===== src/rtl/fir_seq_pkg.sv =====
// Shared types and constants for the FIR MAC sequencer: state encoding,
// tap-select codes and a saturating counter helper.
package fir_seq_pkg;

    localparam int TAPS_PER_GROUP = 3;

    localparam logic [3:0] EN_MUL_NONE = 4'b0000;
    localparam logic [3:0] EN_MUL_TAP1 = 4'b0001;
    localparam logic [3:0] EN_MUL_TAP2 = 4'b0010;
    localparam logic [3:0] EN_MUL_TAP3 = 4'b0011;

    typedef enum logic [2:0] {
        ST_IDLE = 3'd0,
        ST_MUL1 = 3'd1,
        ST_MUL2 = 3'd2,
        ST_MUL3 = 3'd3,
        ST_DONE = 3'd4
    } seq_state_t;

    function automatic logic [7:0] sat_inc8(input logic [7:0] v);
        if (v == 8'hFF) begin
            return v;
        end else begin
            return v + 8'd1;
        end
    endfunction

endpackage


===== src/rtl/fir_delay_line.sv =====
// Tapped delay line: tap 0 is the newest sample, shifted only when enabled;
// synchronous clear and reset both zero every tap.
module fir_delay_line #(
    parameter int DEPTH = 12,
    parameter int W     = 3
) (
    input  logic               clk,
    input  logic               rst,
    input  logic               clr,
    input  logic               shift_en,
    input  logic [W-1:0]       din,
    output logic [DEPTH*W-1:0] taps
);

    logic [DEPTH*W-1:0] taps_q;
    logic [DEPTH*W-1:0] taps_d;

    // Next-tap selection: clear beats shift; the oldest tap falls off the top.
    always_comb begin
        taps_d = taps_q;
        if (clr) begin
            taps_d = {(DEPTH*W){1'b0}};
        end else if (shift_en) begin
            taps_d = {taps_q[(DEPTH-1)*W-1:0], din};
        end else begin
            taps_d = taps_q;
        end
    end

    // Tap storage.
    always_ff @(posedge clk) begin
        if (rst) begin
            taps_q <= {(DEPTH*W){1'b0}};
        end else begin
            taps_q <= taps_d;
        end
    end

    assign taps = taps_q;

endmodule


===== src/rtl/fir_mac_sequencer.sv =====
// Sample capture and 3-cycle MAC control for the transposed FIR.
// Optional busy-drop counter output enabled by FIR_SEQ_DROP_CNT_EN.
module fir_mac_sequencer
    import fir_seq_pkg::*;
#(
    parameter int NUM_GROUPS = 4,
    parameter int SAMPLE_W   = 3
) (
    input  logic                                      iClk_12M,
    input  logic                                      iRst,
    input  logic                                      iEnSample,
    input  logic signed [SAMPLE_W-1:0]                iFirIn,
    input  logic                                      iFlush,
    output logic [NUM_GROUPS*TAPS_PER_GROUP*SAMPLE_W-1:0] oDelay,
    output logic [3:0]                                oEnMul,
    output logic                                      oEnAdd,
    output logic                                      oEnAcc,
    output logic [1:0]                                oCoeffSel,
    output logic                                      oAccValid,
    output logic                                      oBusy,
    output logic                                      oDropFlag
`ifdef FIR_SEQ_DROP_CNT_EN
    ,
    output logic [7:0]                                oDropCnt
`endif
);

    localparam int DEPTH = NUM_GROUPS * TAPS_PER_GROUP;

    seq_state_t  state_q, state_d;
    logic [3:0]  en_mul_q, en_mul_d;
    logic        en_add_q, en_add_d;
    logic        en_acc_q, en_acc_d;
    logic [1:0]  coeff_sel_q, coeff_sel_d;
    logic        acc_valid_q, acc_valid_d;
    logic        busy_q, busy_d;
    logic        drop_flag_q, drop_flag_d;
    logic        ready_s;
    logic        accept_s;
    logic        drop_s;
`ifdef FIR_SEQ_DROP_CNT_EN
    logic [7:0]  drop_cnt_q, drop_cnt_d;
`endif

    // Next state plus control outputs decoded from the next state so they are registered.
    always_comb begin
        ready_s     = (state_q == ST_IDLE) || (state_q == ST_DONE);
        accept_s    = iEnSample && !iFlush && ready_s;
        drop_s      = iEnSample && !iFlush && !ready_s;
        state_d     = state_q;
        en_mul_d    = EN_MUL_NONE;
        en_add_d    = 1'b0;
        en_acc_d    = 1'b0;
        coeff_sel_d = 2'd0;
        acc_valid_d = 1'b0;
        busy_d      = 1'b0;
        if (iFlush) begin
            state_d = ST_IDLE;
        end else begin
            case (state_q)
                ST_IDLE: state_d = accept_s ? ST_MUL1 : ST_IDLE;
                ST_MUL1: state_d = ST_MUL2;
                ST_MUL2: state_d = ST_MUL3;
                ST_MUL3: state_d = ST_DONE;
                ST_DONE: state_d = accept_s ? ST_MUL1 : ST_IDLE;
                default: state_d = ST_IDLE;
            endcase
        end
        case (state_d)
            ST_MUL1: begin
                en_mul_d = EN_MUL_TAP1; en_add_d = 1'b1; en_acc_d = 1'b1;
                coeff_sel_d = 2'd0; busy_d = 1'b1;
            end
            ST_MUL2: begin
                en_mul_d = EN_MUL_TAP2; en_add_d = 1'b1; en_acc_d = 1'b1;
                coeff_sel_d = 2'd1; busy_d = 1'b1;
            end
            ST_MUL3: begin
                en_mul_d = EN_MUL_TAP3; en_add_d = 1'b1; en_acc_d = 1'b1;
                coeff_sel_d = 2'd2; busy_d = 1'b1;
            end
            ST_DONE: acc_valid_d = 1'b1;
            default: acc_valid_d = 1'b0;
        endcase
        if (iFlush) begin
            drop_flag_d = 1'b0;
        end else if (drop_s) begin
            drop_flag_d = 1'b1;
        end else begin
            drop_flag_d = drop_flag_q;
        end
`ifdef FIR_SEQ_DROP_CNT_EN
        if (iFlush) begin
            drop_cnt_d = 8'd0;
        end else if (drop_s) begin
            drop_cnt_d = sat_inc8(drop_cnt_q);
        end else begin
            drop_cnt_d = drop_cnt_q;
        end
`endif
    end

    // Sequencer FSM and registered control outputs.
    always_ff @(posedge iClk_12M) begin
        if (iRst) begin
            state_q     <= ST_IDLE;
            en_mul_q    <= EN_MUL_NONE;
            en_add_q    <= 1'b0;
            en_acc_q    <= 1'b0;
            coeff_sel_q <= 2'd0;
            acc_valid_q <= 1'b0;
            busy_q      <= 1'b0;
            drop_flag_q <= 1'b0;
`ifdef FIR_SEQ_DROP_CNT_EN
            drop_cnt_q  <= 8'd0;
`endif
        end else begin
            state_q     <= state_d;
            en_mul_q    <= en_mul_d;
            en_add_q    <= en_add_d;
            en_acc_q    <= en_acc_d;
            coeff_sel_q <= coeff_sel_d;
            acc_valid_q <= acc_valid_d;
            busy_q      <= busy_d;
            drop_flag_q <= drop_flag_d;
`ifdef FIR_SEQ_DROP_CNT_EN
            drop_cnt_q  <= drop_cnt_d;
`endif
        end
    end

    fir_delay_line #(
        .DEPTH (DEPTH),
        .W     (SAMPLE_W)
    ) u_delay (
        .clk      (iClk_12M),
        .rst      (iRst),
        .clr      (iFlush),
        .shift_en (accept_s),
        .din      (iFirIn),
        .taps     (oDelay)
    );

    assign oEnMul    = en_mul_q;
    assign oEnAdd    = en_add_q;
    assign oEnAcc    = en_acc_q;
    assign oCoeffSel = coeff_sel_q;
    assign oAccValid = acc_valid_q;
    assign oBusy     = busy_q;
    assign oDropFlag = drop_flag_q;
`ifdef FIR_SEQ_DROP_CNT_EN
    assign oDropCnt  = drop_cnt_q;
`endif

endmodule


===== config.mk =====
export PLATFORM = asap7
export DESIGN_NAME = fir_mac_sequencer
export DESIGN_NICKNAME = d
export VERILOG_FILES = /design/src/rtl/fir_seq_pkg.sv /design/src/rtl/fir_delay_line.sv /design/src/rtl/fir_mac_sequencer.sv
export SDC_FILE = /design/constraint.sdc
export NUM_CORES = 1
export LEC_CHECK = 0
export ABC_AREA = 1
export BUFFER_PORTS_ARGS = -buffer_cell BUFx4_ASAP7_75t_R
export CAP_MARGIN = 40
export CORE_AREA = 1.2 1.2 16.5 9.1
export CORNER = TC
export CTS_CLUSTER_DIAMETER = 30
export CTS_CLUSTER_SIZE = 8
export DETAILED_ROUTE_END_ITERATION = 12
export DIE_AREA = 0 0 17.7 10.3
export HOLD_SLACK_MARGIN = 8.0
export SKIP_CTS_REPAIR_TIMING = 1
export SLEW_MARGIN = 20
export SYNTH_ARGS = -nofsm -noshare
export SYNTH_HDL_FRONTEND = slang
export SYNTH_SLANG_ARGS = --single-unit

===== constraint.sdc =====
# times in ps, capacitances in fF
create_clock -name iClk_12M -period 225 [get_ports iClk_12M]
set_input_delay 33.75 -clock iClk_12M [delete_from_list [all_inputs] [get_ports iClk_12M]]
set_output_delay 33.75 -clock iClk_12M [all_outputs]
set_load 3 [all_outputs]

==> results of run 1 <==
-- final cells by class --
type	count	area, um2
fillers	565	73.0
multi-input cells	131	16.8
flip-flops and latches	45	13.1
repair buffers	69	7.45
inverters	49	2.22
well taps	56	1.63
clock buffers	7	0.744
clock inverters	1	0.117
tie cells	2	0.0875
-- per-stage QoR --
stage                      util  instance area (um2)  hold slack, ps  setup slack, ps  power, mW
after detailed placement  0.355                 40.9            59.0             30.7      0.308
after global placement    0.355                 40.9            58.3             34.2      0.308
final                     0.366                 42.2            14.2             21.3      0.441
after CTS                 0.362                 41.7           -6.79             19.3      0.443
after floorplan               -                 34.7            47.1             24.6      0.299
after global routing      0.366                 42.2            13.0             12.5      0.453
-- where the power goes --
group	leakage [nW]	internal (mW)	switching (mW)	total, mW
Clock	1.02	0.0599	0.0817	0.142
Combinational	29.7	0.0189	0.0424	0.0614
Sequential	9.86	0.237	0.000563	0.238
Total	40.5	0.316	0.125	0.441
-- final timing paths --
| kind | to | slack, ps | depth (start not counted) | start |
|---|---|---|---|---|
| setup / recovery | oDelay[4] | 21 | 2 | u_delay.taps[4]$_SDFFE_PP0P_ |
| hold / removal | state_q[2]$_SDFF_PP0_ | 14 | 3 | iFlush |
| setup reg to reg | u_delay.taps[7]$_SDFFE_PP0P_ | 32 | 4 | state_q[1]$_SDFF_PP0_ |
| hold reg to reg | u_delay.taps[35]$_SDFFE_PP0P_ | 65 | 3 | u_delay.taps[35]$_SDFFE_PP0P_ |
-- state kept, by name, indices dropped and copies added (netlist names) --
signal / count
u_delay.taps: 36
state_q: 3
oCoeffSel: 2
oEnMul: 2
oBusy: 1
oDropFlag: 1
-- cell families after synthesis --
group           Yosys count  share of synthesized area
compound gates           75                      0.252
buf+inv                  72                      0.135
flops                    45                      0.379
other cells               1                    0.00126
simple gates             56                      0.233
-- per-layer routing --
layer / up-vias / part of all wire
M2: 1186 / 0.38
M1: 892 / -
M4: 48 / 0.048
M6: 0 / 0
M3: 78 / 0.51
M7: - / 0
M5: 0 / 0.058
-- cell usage in the layout, fill, tap and decap left out --
cell and count:
INVx3 1, INVx6 1, AND2x2 3, OAI21x1 36, NOR2x2 3, NAND2x2 5
BUFx3 5, INVx2 3, AND3x1 1, BUFx4f 2, NAND3x1 37, INVx1 45
BUFx10 1, DFFHQNx1 45, BUFx24 1, AOI21x1 38, BUFx6f 5, NOR2x1 5
TIELOx1 2, OA21x2 1, BUFx2 6, NAND2x1 2, BUFx4 56
-- worst max-delay path: stages (launching register included) --
cell	delay, ps
DFFHQNx1	52
INVx1	24
BUFx4	35
==> reports/metrics.csv, run 1 <==
metric;value;unit
status;finished clean;
width of the die;17.7;um
Final Critical Period;204;ps
Total Routing Usage GR;0.0426;
LEAKAGE;40.5;nW
crit path capture type;primary output;
share of cells above drive strength 1;0.306;
core box area;115;um2
Slew headroom;0.678;
final hold violation count;0;
GRT M2 Usage;0.0868;
grt total ovfl;0;
die height;10.3;um
Max-Cap Viols;0;
Power Density;10500;mW/mm2
Max clock buf depth;2;
Synth Flop Type;DFFHQNx1;
Clock Skews;3.95;ps
count of different cell masters after synthesis;20;
TritonCTS Sinks;45;
non-filler cells, final;360;
M4 usage;0.0143;
TritonRoute pass-1 iters;3;
post-synthesis sequential area ratio;0.379;
synthesized area;34.6;um2
Initial Util;0.301;
RSZ-0062 raised after global routing;false;
Post-Syn Instances;249;
dpl hpwl;470;um
Max Fclk;4910;MHz
placed cell count;346;
maximum vdd ir drop;0.00313;V
commonest cells in the netlist;DFFHQNx1 (45), INVx1 (45), AOI21x1 (38), NAND3x1 (37), OAI21x1 (36);
M3 Use GR;0.0877;
grt peak-use layer;M3;
nets@finish;310;
Critical Path RT;191;ps
largest area contributor in the netlist;DFFHQNx1;
Async S/R FF share, synth;0;
vias in the first global route;2126;
Ys Warns;1;
M3 WL;318;um
CTS tree;built;
most area-consuming cells after synthesis;DFFHQNx1 (38%), NAND3x1 (17%), AOI21x1 (13%);
DR WL/cell;1.74;um
Setup CP Type;flop to primary output;
syn_area_per_cell;0.139;um2
Port Buffers;51;
CP Launch Type;flop;
Critical Path AT;170;ps
H-tree depth;2;
Std-Cell Rows;28;
CTS Buf Count;5;
Final ANT Viol Nets;0;
first-pass GRT wire length;1.03;mm
routability congestion estimate from global placement;0.522;
number of placed I/O pins;54;
Worst Path Max Fanout;3;
M4 WL;30;um
worst skew pair latency;58;ps
Hold Crit Class;input port to flop;
#FFs+latches synth;45;
final setup vio count;0;
clock-pin slew of the registers on the worst-case setup and hold paths;28;ps
Root Buffer;BUFx4;
DRC errors left;0;
Vias;2204;
wire length on M2;240;um
share of the synthesized area in the top cell type;0.379;
via/cell ratio;6.12;
Setup TNS;0;ps
Post-Route WL;625;um
number of diodes;0;
Final Slew Violations;0;
worst-margin pin slew;103;ps
1st-iter DRT viols;30;
die area;182;um2
Area growth, synth to finish;21.7;%
fin crit share;0.905;
largest net degree at the start of global routing;38;
Note: power is estimated with default switching activity, not from simulation.
==> run 2: changes to the inputs <==
==> constraint.sdc (replaced) <==
# times in ps, capacitances in fF
create_clock -name iClk_12M -period 225 [get_ports iClk_12M]
set_input_delay 22.5 -clock iClk_12M [delete_from_list [all_inputs] [get_ports iClk_12M]]
set_output_delay 22.5 -clock iClk_12M [all_outputs]
set_load 3 [all_outputs]
==> run 2 against run 1 <==
Against the previous run:
- sequential share of layout area is 0.19 points higher
- wire length is 3.8% higher
- cell area is 0.62% lower
- register-to-register slack hardly changed
- die area stayed put
- sequential cell count stayed put
- largest cell class unchanged
- largest power group unchanged
==> reports/metrics.csv, run 2 (same netlist as run 1, synthesis figures left out) <==
metric;value;unit
die area;182;um2
nets@finish;308;
Hold WS;8.11;ps
worst hold start;iEnSample;
combinational share of power;0.127;
Pint;347;uW
share of cells above drive strength 1;0.299;
max reg flops;36;
Final Critical Period;194;ps
end point of the critical path;u_delay.taps[6]$_SDFFE_PP0P_;
first-pass GRT wire length;1.06;mm
CP peak stage delay;56;ps
setup ws final;31.3;ps
dpl ws;36.9;ps
Setup TNS;0;ps
crit path capture type;flop;
TritonRoute pass-1 iters;2;
width of the die;17.7;um
most frequent cells in the layout;BUFx4 (56), INVx1 (45), DFFHQNx1 (45);
worst-path cell chain;BUFx3, NAND2x2, BUFx10, OAI21x1, AOI21x1;
Power Density;11200;mW/mm2
switching share of power;0.259;
1st-iter DRT viols;75;
die height;10.3;um
Worst Setup SP;state_q[0]$_SDFF_PP0_;
Std-Cell Rows;28;
TritonCTS Sinks;45;
number of diodes;0;
final hold violation count;0;
start of the worst register-to-register path;state_q[0]$_SDFF_PP0_;
maximum vdd ir drop;0.00308;V
routability congestion estimate from global placement;0.518;
CTS tree;built;
Slew headroom;0.771;
Clk pwr share;0.365;
fin crit share;0.861;
Area growth, synth to finish;21.0;%
Max Fclk;5160;MHz
Max clock buf depth;2;
core box area;115;um2
Total Routing Usage GR;0.0440;
LEAKAGE;40.1;nW
number of placed I/O pins;54;
fillcell total;535;
CP Launch Type;flop;
Post-Route WL;649;um
commonest non-fill, non-tap cell in the layout;BUFx4;
Tot Pwr;468;uW
via/cell ratio;6.31;
Final ANT Viol Nets;0;
final setup vio count;0;
Worst Path Max Fanout;36;
Setup CP Type;flop to flop;
worst-margin pin slew;73.3;ps
R2R Path End;u_delay.taps[6]$_SDFFE_PP0P_;
net switching power;121;uW
CTS Buf Count;5;
R2R depth;5;
Final Slew Violations;0;
FF-to-FF setup slack;31;ps
vias in the first global route;2175;
Port Buffers;51;
Critical Path AT;238;ps
DR WL/cell;1.82;um
slowest CP cell;DFFHQNx1;
Initial Util;0.301;
power share of the sequential group;0.508;
grt total ovfl;0;
H-tree depth;2;
status;finished clean;
largest net degree at the start of global routing;37;
FF+latch area;13.1;um2
worst skew pair latency;58;ps
clock-pin slew of the registers on the worst-case setup and hold paths;28;ps
dpl hpwl;466;um
Vias;2254;
Root Buffer;BUFx4;
Multi-input gate area;16.8;um2
Clock Skews;4.71;ps
RSZ-0062 raised after global routing;false;
Hold Crit Class;input port to flop;
Critical Path RT;269;ps
Max-Cap Viols;0;
DRC errors left;0;
-- run 2: worst min-delay path by stage --
stage	to	slack (ps)	cells past startpoint
2_1_floorplan	state_q[2]$_SDFF_PP0_	36	2
3_3_place_gp	state_q[0]$_SDFF_PP0_	47	2
3_5_place_dp	state_q[0]$_SDFF_PP0_	48	2
4_1_cts	state_q[0]$_SDFF_PP0_	-19	2
5_1_grt	u_delay.taps[19]$_SDFFE_PP0P_	10	4
6_report	u_delay.taps[18]$_SDFFE_PP0P_	8	4
-- run 2: critical path: cells and delay by family, from the launching register on --
family | cells | cell delay (ps)
buffers and inverters | 2 | 62
AND/OR/NAND/NOR | 1 | 13
AO/OA/AOI/OAI | 2 | 33
flip-flops | 1 | 56
-- run 2: power by group through the flow --
| stage | clock network, mW | registers [mW] | logic (mW) |
|---|---|---|---|
| finish | 0.171 | 0.238 | 0.0595 |
| global placement | 0 | 0.248 | 0.0573 |
| global route | 0.179 | 0.238 | 0.0619 |
| detailed placement | 0 | 0.248 | 0.0579 |
| CTS | 0.173 | 0.238 | 0.0579 |
| floorplan | 0 | 0.248 | 0.0506 |
-- run 2: area by class of cell --
| class | instances | area share |
|---|---|---|
| clock buffer | 7 | 0.0254 |
| inverter | 49 | 0.0529 |
| multi-input combinational | 131 | 0.401 |
| sequential | 45 | 0.313 |
| tap | 56 | 0.0390 |
| tie | 2 | 0.00209 |
| timing repair buffer | 67 | 0.167 |
-- run 2: routing by layer --
layer / vias up / wire (um) / GRT usage
M1: 887 / - / -
M2: 1231 / 249 / 0.0924
M3: 88 / 328 / 0.0875
M4: 48 / 38 / 0.0143
M5: 0 / 34 / 0.0194
M6: 0 / 0 / 0
M7: - / 0 / 0
-- run 2: per-stage QoR --
step | utilization | instances | area (um2)
after floorplan | - | 250 | 34.7
after global placement | 0.351 | 344 | 40.4
after detailed placement | 0.351 | 344 | 40.4
after CTS | 0.360 | 351 | 41.5
after global routing | 0.364 | 357 | 41.9
final | 0.364 | 357 | 41.9
==> run 3: changes to the inputs <==
--- a/config.mk
+++ b/config.mk
@@ -8,12 +8,12 @@
 export ABC_AREA = 1
 export BUFFER_PORTS_ARGS = -buffer_cell BUFx4_ASAP7_75t_R
 export CAP_MARGIN = 40
-export CORE_AREA = 1.2 1.2 16.5 9.1
+export CORE_AREA = 1.2 1.2 11.6 12.8
 export CORNER = TC
 export CTS_CLUSTER_DIAMETER = 30
 export CTS_CLUSTER_SIZE = 8
 export DETAILED_ROUTE_END_ITERATION = 12
-export DIE_AREA = 0 0 17.7 10.3
+export DIE_AREA = 0 0 12.8 14
 export HOLD_SLACK_MARGIN = 8.0
 export SKIP_CTS_REPAIR_TIMING = 1
 export SLEW_MARGIN = 20
==> run 3 against run 2 <==
Against the previous run:
- non-clock buffer count stayed put
- cell area is 3.0% higher
- critical path depth is 1 lower
- sequential cell count stayed put
- worst hold slack better by 5.1 ps
- critical path type unchanged
- largest cell class unchanged
==> reports/metrics.csv, run 3 (same netlist as run 1, synthesis figures left out) <==
metric;value;unit
status;finished clean;
start of the worst register-to-register path;state_q[0]$_SDFF_PP0_;
Setup CP Type;flop to flop;
Clock Skews;3.99;ps
share of cells above drive strength 1;0.301;
R2R depth;4;
TritonRoute pass-1 iters;2;
Worst path top cell family by delay;flip-flops;
WP buf/inv;1;
nets@finish;308;
slowest CP cell;DFFHQNx1;
number of placed I/O pins;54;
CTS Buf Count;5;
commonest non-fill, non-tap cell in the layout;BUFx4;
Critical Path RT;269;ps
H-tree depth;2;
Worst Setup SP;state_q[0]$_SDFF_PP0_;
final setup vio count;0;
FF-to-FF setup slack;13;ps
die area;179;um2
Post-Route WL;644;um
Max clock buf depth;2;
Setup TNS;0;ps
most frequent cells in the layout;BUFx4 (56), INVx1 (45), DFFHQNx1 (45);
Worst Path Max Fanout;21;
Final Slew Violations;0;
Final Critical Period;212;ps
core box area;117;um2
R2R Path End;u_delay.taps[15]$_SDFFE_PP0P_;
RSZ-0062 raised after global routing;false;
crit path capture type;flop;
largest net degree at the start of global routing;39;
placed cell count;372;
max reg flops;36;
Initial Util;0.296;
Slew headroom;0.728;
maximum vdd ir drop;0.00408;V
DR WL/cell;1.67;um
fin crit share;0.940;
Root Buffer;BUFx4;
1st-iter DRT viols;35;
Worst Hold Path EP;state_q[2]$_SDFF_PP0_;
worst-margin pin slew;87.2;ps
CP peak stage delay;73;ps
non-filler cells, final;386;
routability congestion estimate from global placement;0.492;
via/cell ratio;5.58;
Hold Path Depth;4;
Total Routing Usage GR;0.0460;
worst hold start;iRst;
Power Density;11000;mW/mm2
DRC errors left;0;
worst-path cell chain;AND2x2, BUFx6f, NAND3x1, AOI21x1;
grt total ovfl;0;
clock-pin slew of the registers on the worst-case setup and hold paths;28;ps
Final ANT Viol Nets;0;
Std-Cell Rows;42;
LEAKAGE;40.9;nW
CTS tree;built;
width of the die;12.8;um
first-pass GRT wire length;1.06;mm
dpl hpwl;462;um
Hold Crit Class;input port to flop;
final hold violation count;0;
vias in the first global route;2029;
Max Fclk;4730;MHz
Vias;2153;
Port Buffers;51;
Max-Cap Viols;0;
Area growth, synth to finish;24.5;%
worst skew pair latency;58;ps
CP Launch Type;flop;
die height;14;um
number of diodes;0;
TritonCTS Sinks;45;
Critical Path AT;256;ps
[run 3: how the worst max path moves through the flow]
stage	to	slack, ps	depth (start not counted)
2_1_floorplan	u_delay.taps[0]$_SDFFE_PP0P_	25	4
3_3_place_gp	u_delay.taps[2]$_SDFFE_PP0P_	22	4
3_5_place_dp	u_delay.taps[14]$_SDFFE_PP0P_	18	4
4_1_cts	u_delay.taps[14]$_SDFFE_PP0P_	17	4
5_1_grt	u_delay.taps[15]$_SDFFE_PP0P_	4	4
6_report	u_delay.taps[15]$_SDFFE_PP0P_	13	4
[run 3: final cells by class]
| type | instances | area, um2 |
|---|---|---|
| tap | 84 | 2.45 |
| fill | 590 | 73.8 |
| sequential | 45 | 13.1 |
| clock buffer | 7 | 1.06 |
| clock inverter | 1 | 0.0729 |
| multi-input combinational | 131 | 16.8 |
| timing repair buffer | 67 | 7.33 |
| tie | 2 | 0.0875 |
| inverter | 49 | 2.22 |
[run 3: per-layer routing]
layer	global-route usage	vias up	wire (um)
M1	-	888	-
M2	0.103	1132	258
M3	0.0870	96	311
M4	0.0186	37	45
M5	0.0169	0	29
M6	0	0	0
M7	0	-	0
[run 3: worst reg2reg max path, delay by kind of cell, from the launching register on]
| family | cells | stage delay [ps] |
|---|---|---|
| DFF | 1 | 73 |
| and+or+nand+nor | 2 | 68 |
| buffers and inverters | 1 | 42 |
| AOI/OAI and AO/OA | 1 | 14 |
[run 3: stage by stage]
stage	instance area [um2]	total power [mW]	utilization	worst slack, ps	hold slack, ps
after detailed placement	41.6	0.309	0.355	18.2	47.1
after floorplan	34.7	0.299	-	24.6	35.8
after global routing	43.1	0.490	0.369	4.47	11.8
after global placement	41.6	0.309	0.355	21.7	47.1
final	43.1	0.476	0.369	13.5	13.2
after CTS	42.7	0.479	0.365	16.6	-20.5
[run 3: power by group]
| group | switching (mW) | internal (mW) |
|---|---|---|
| combinational | 0.0425 | 0.0187 |
| sequential | 0.000939 | 0.237 |
| clock | 0.0825 | 0.0944 |
| total | 0.126 | 0.350 |
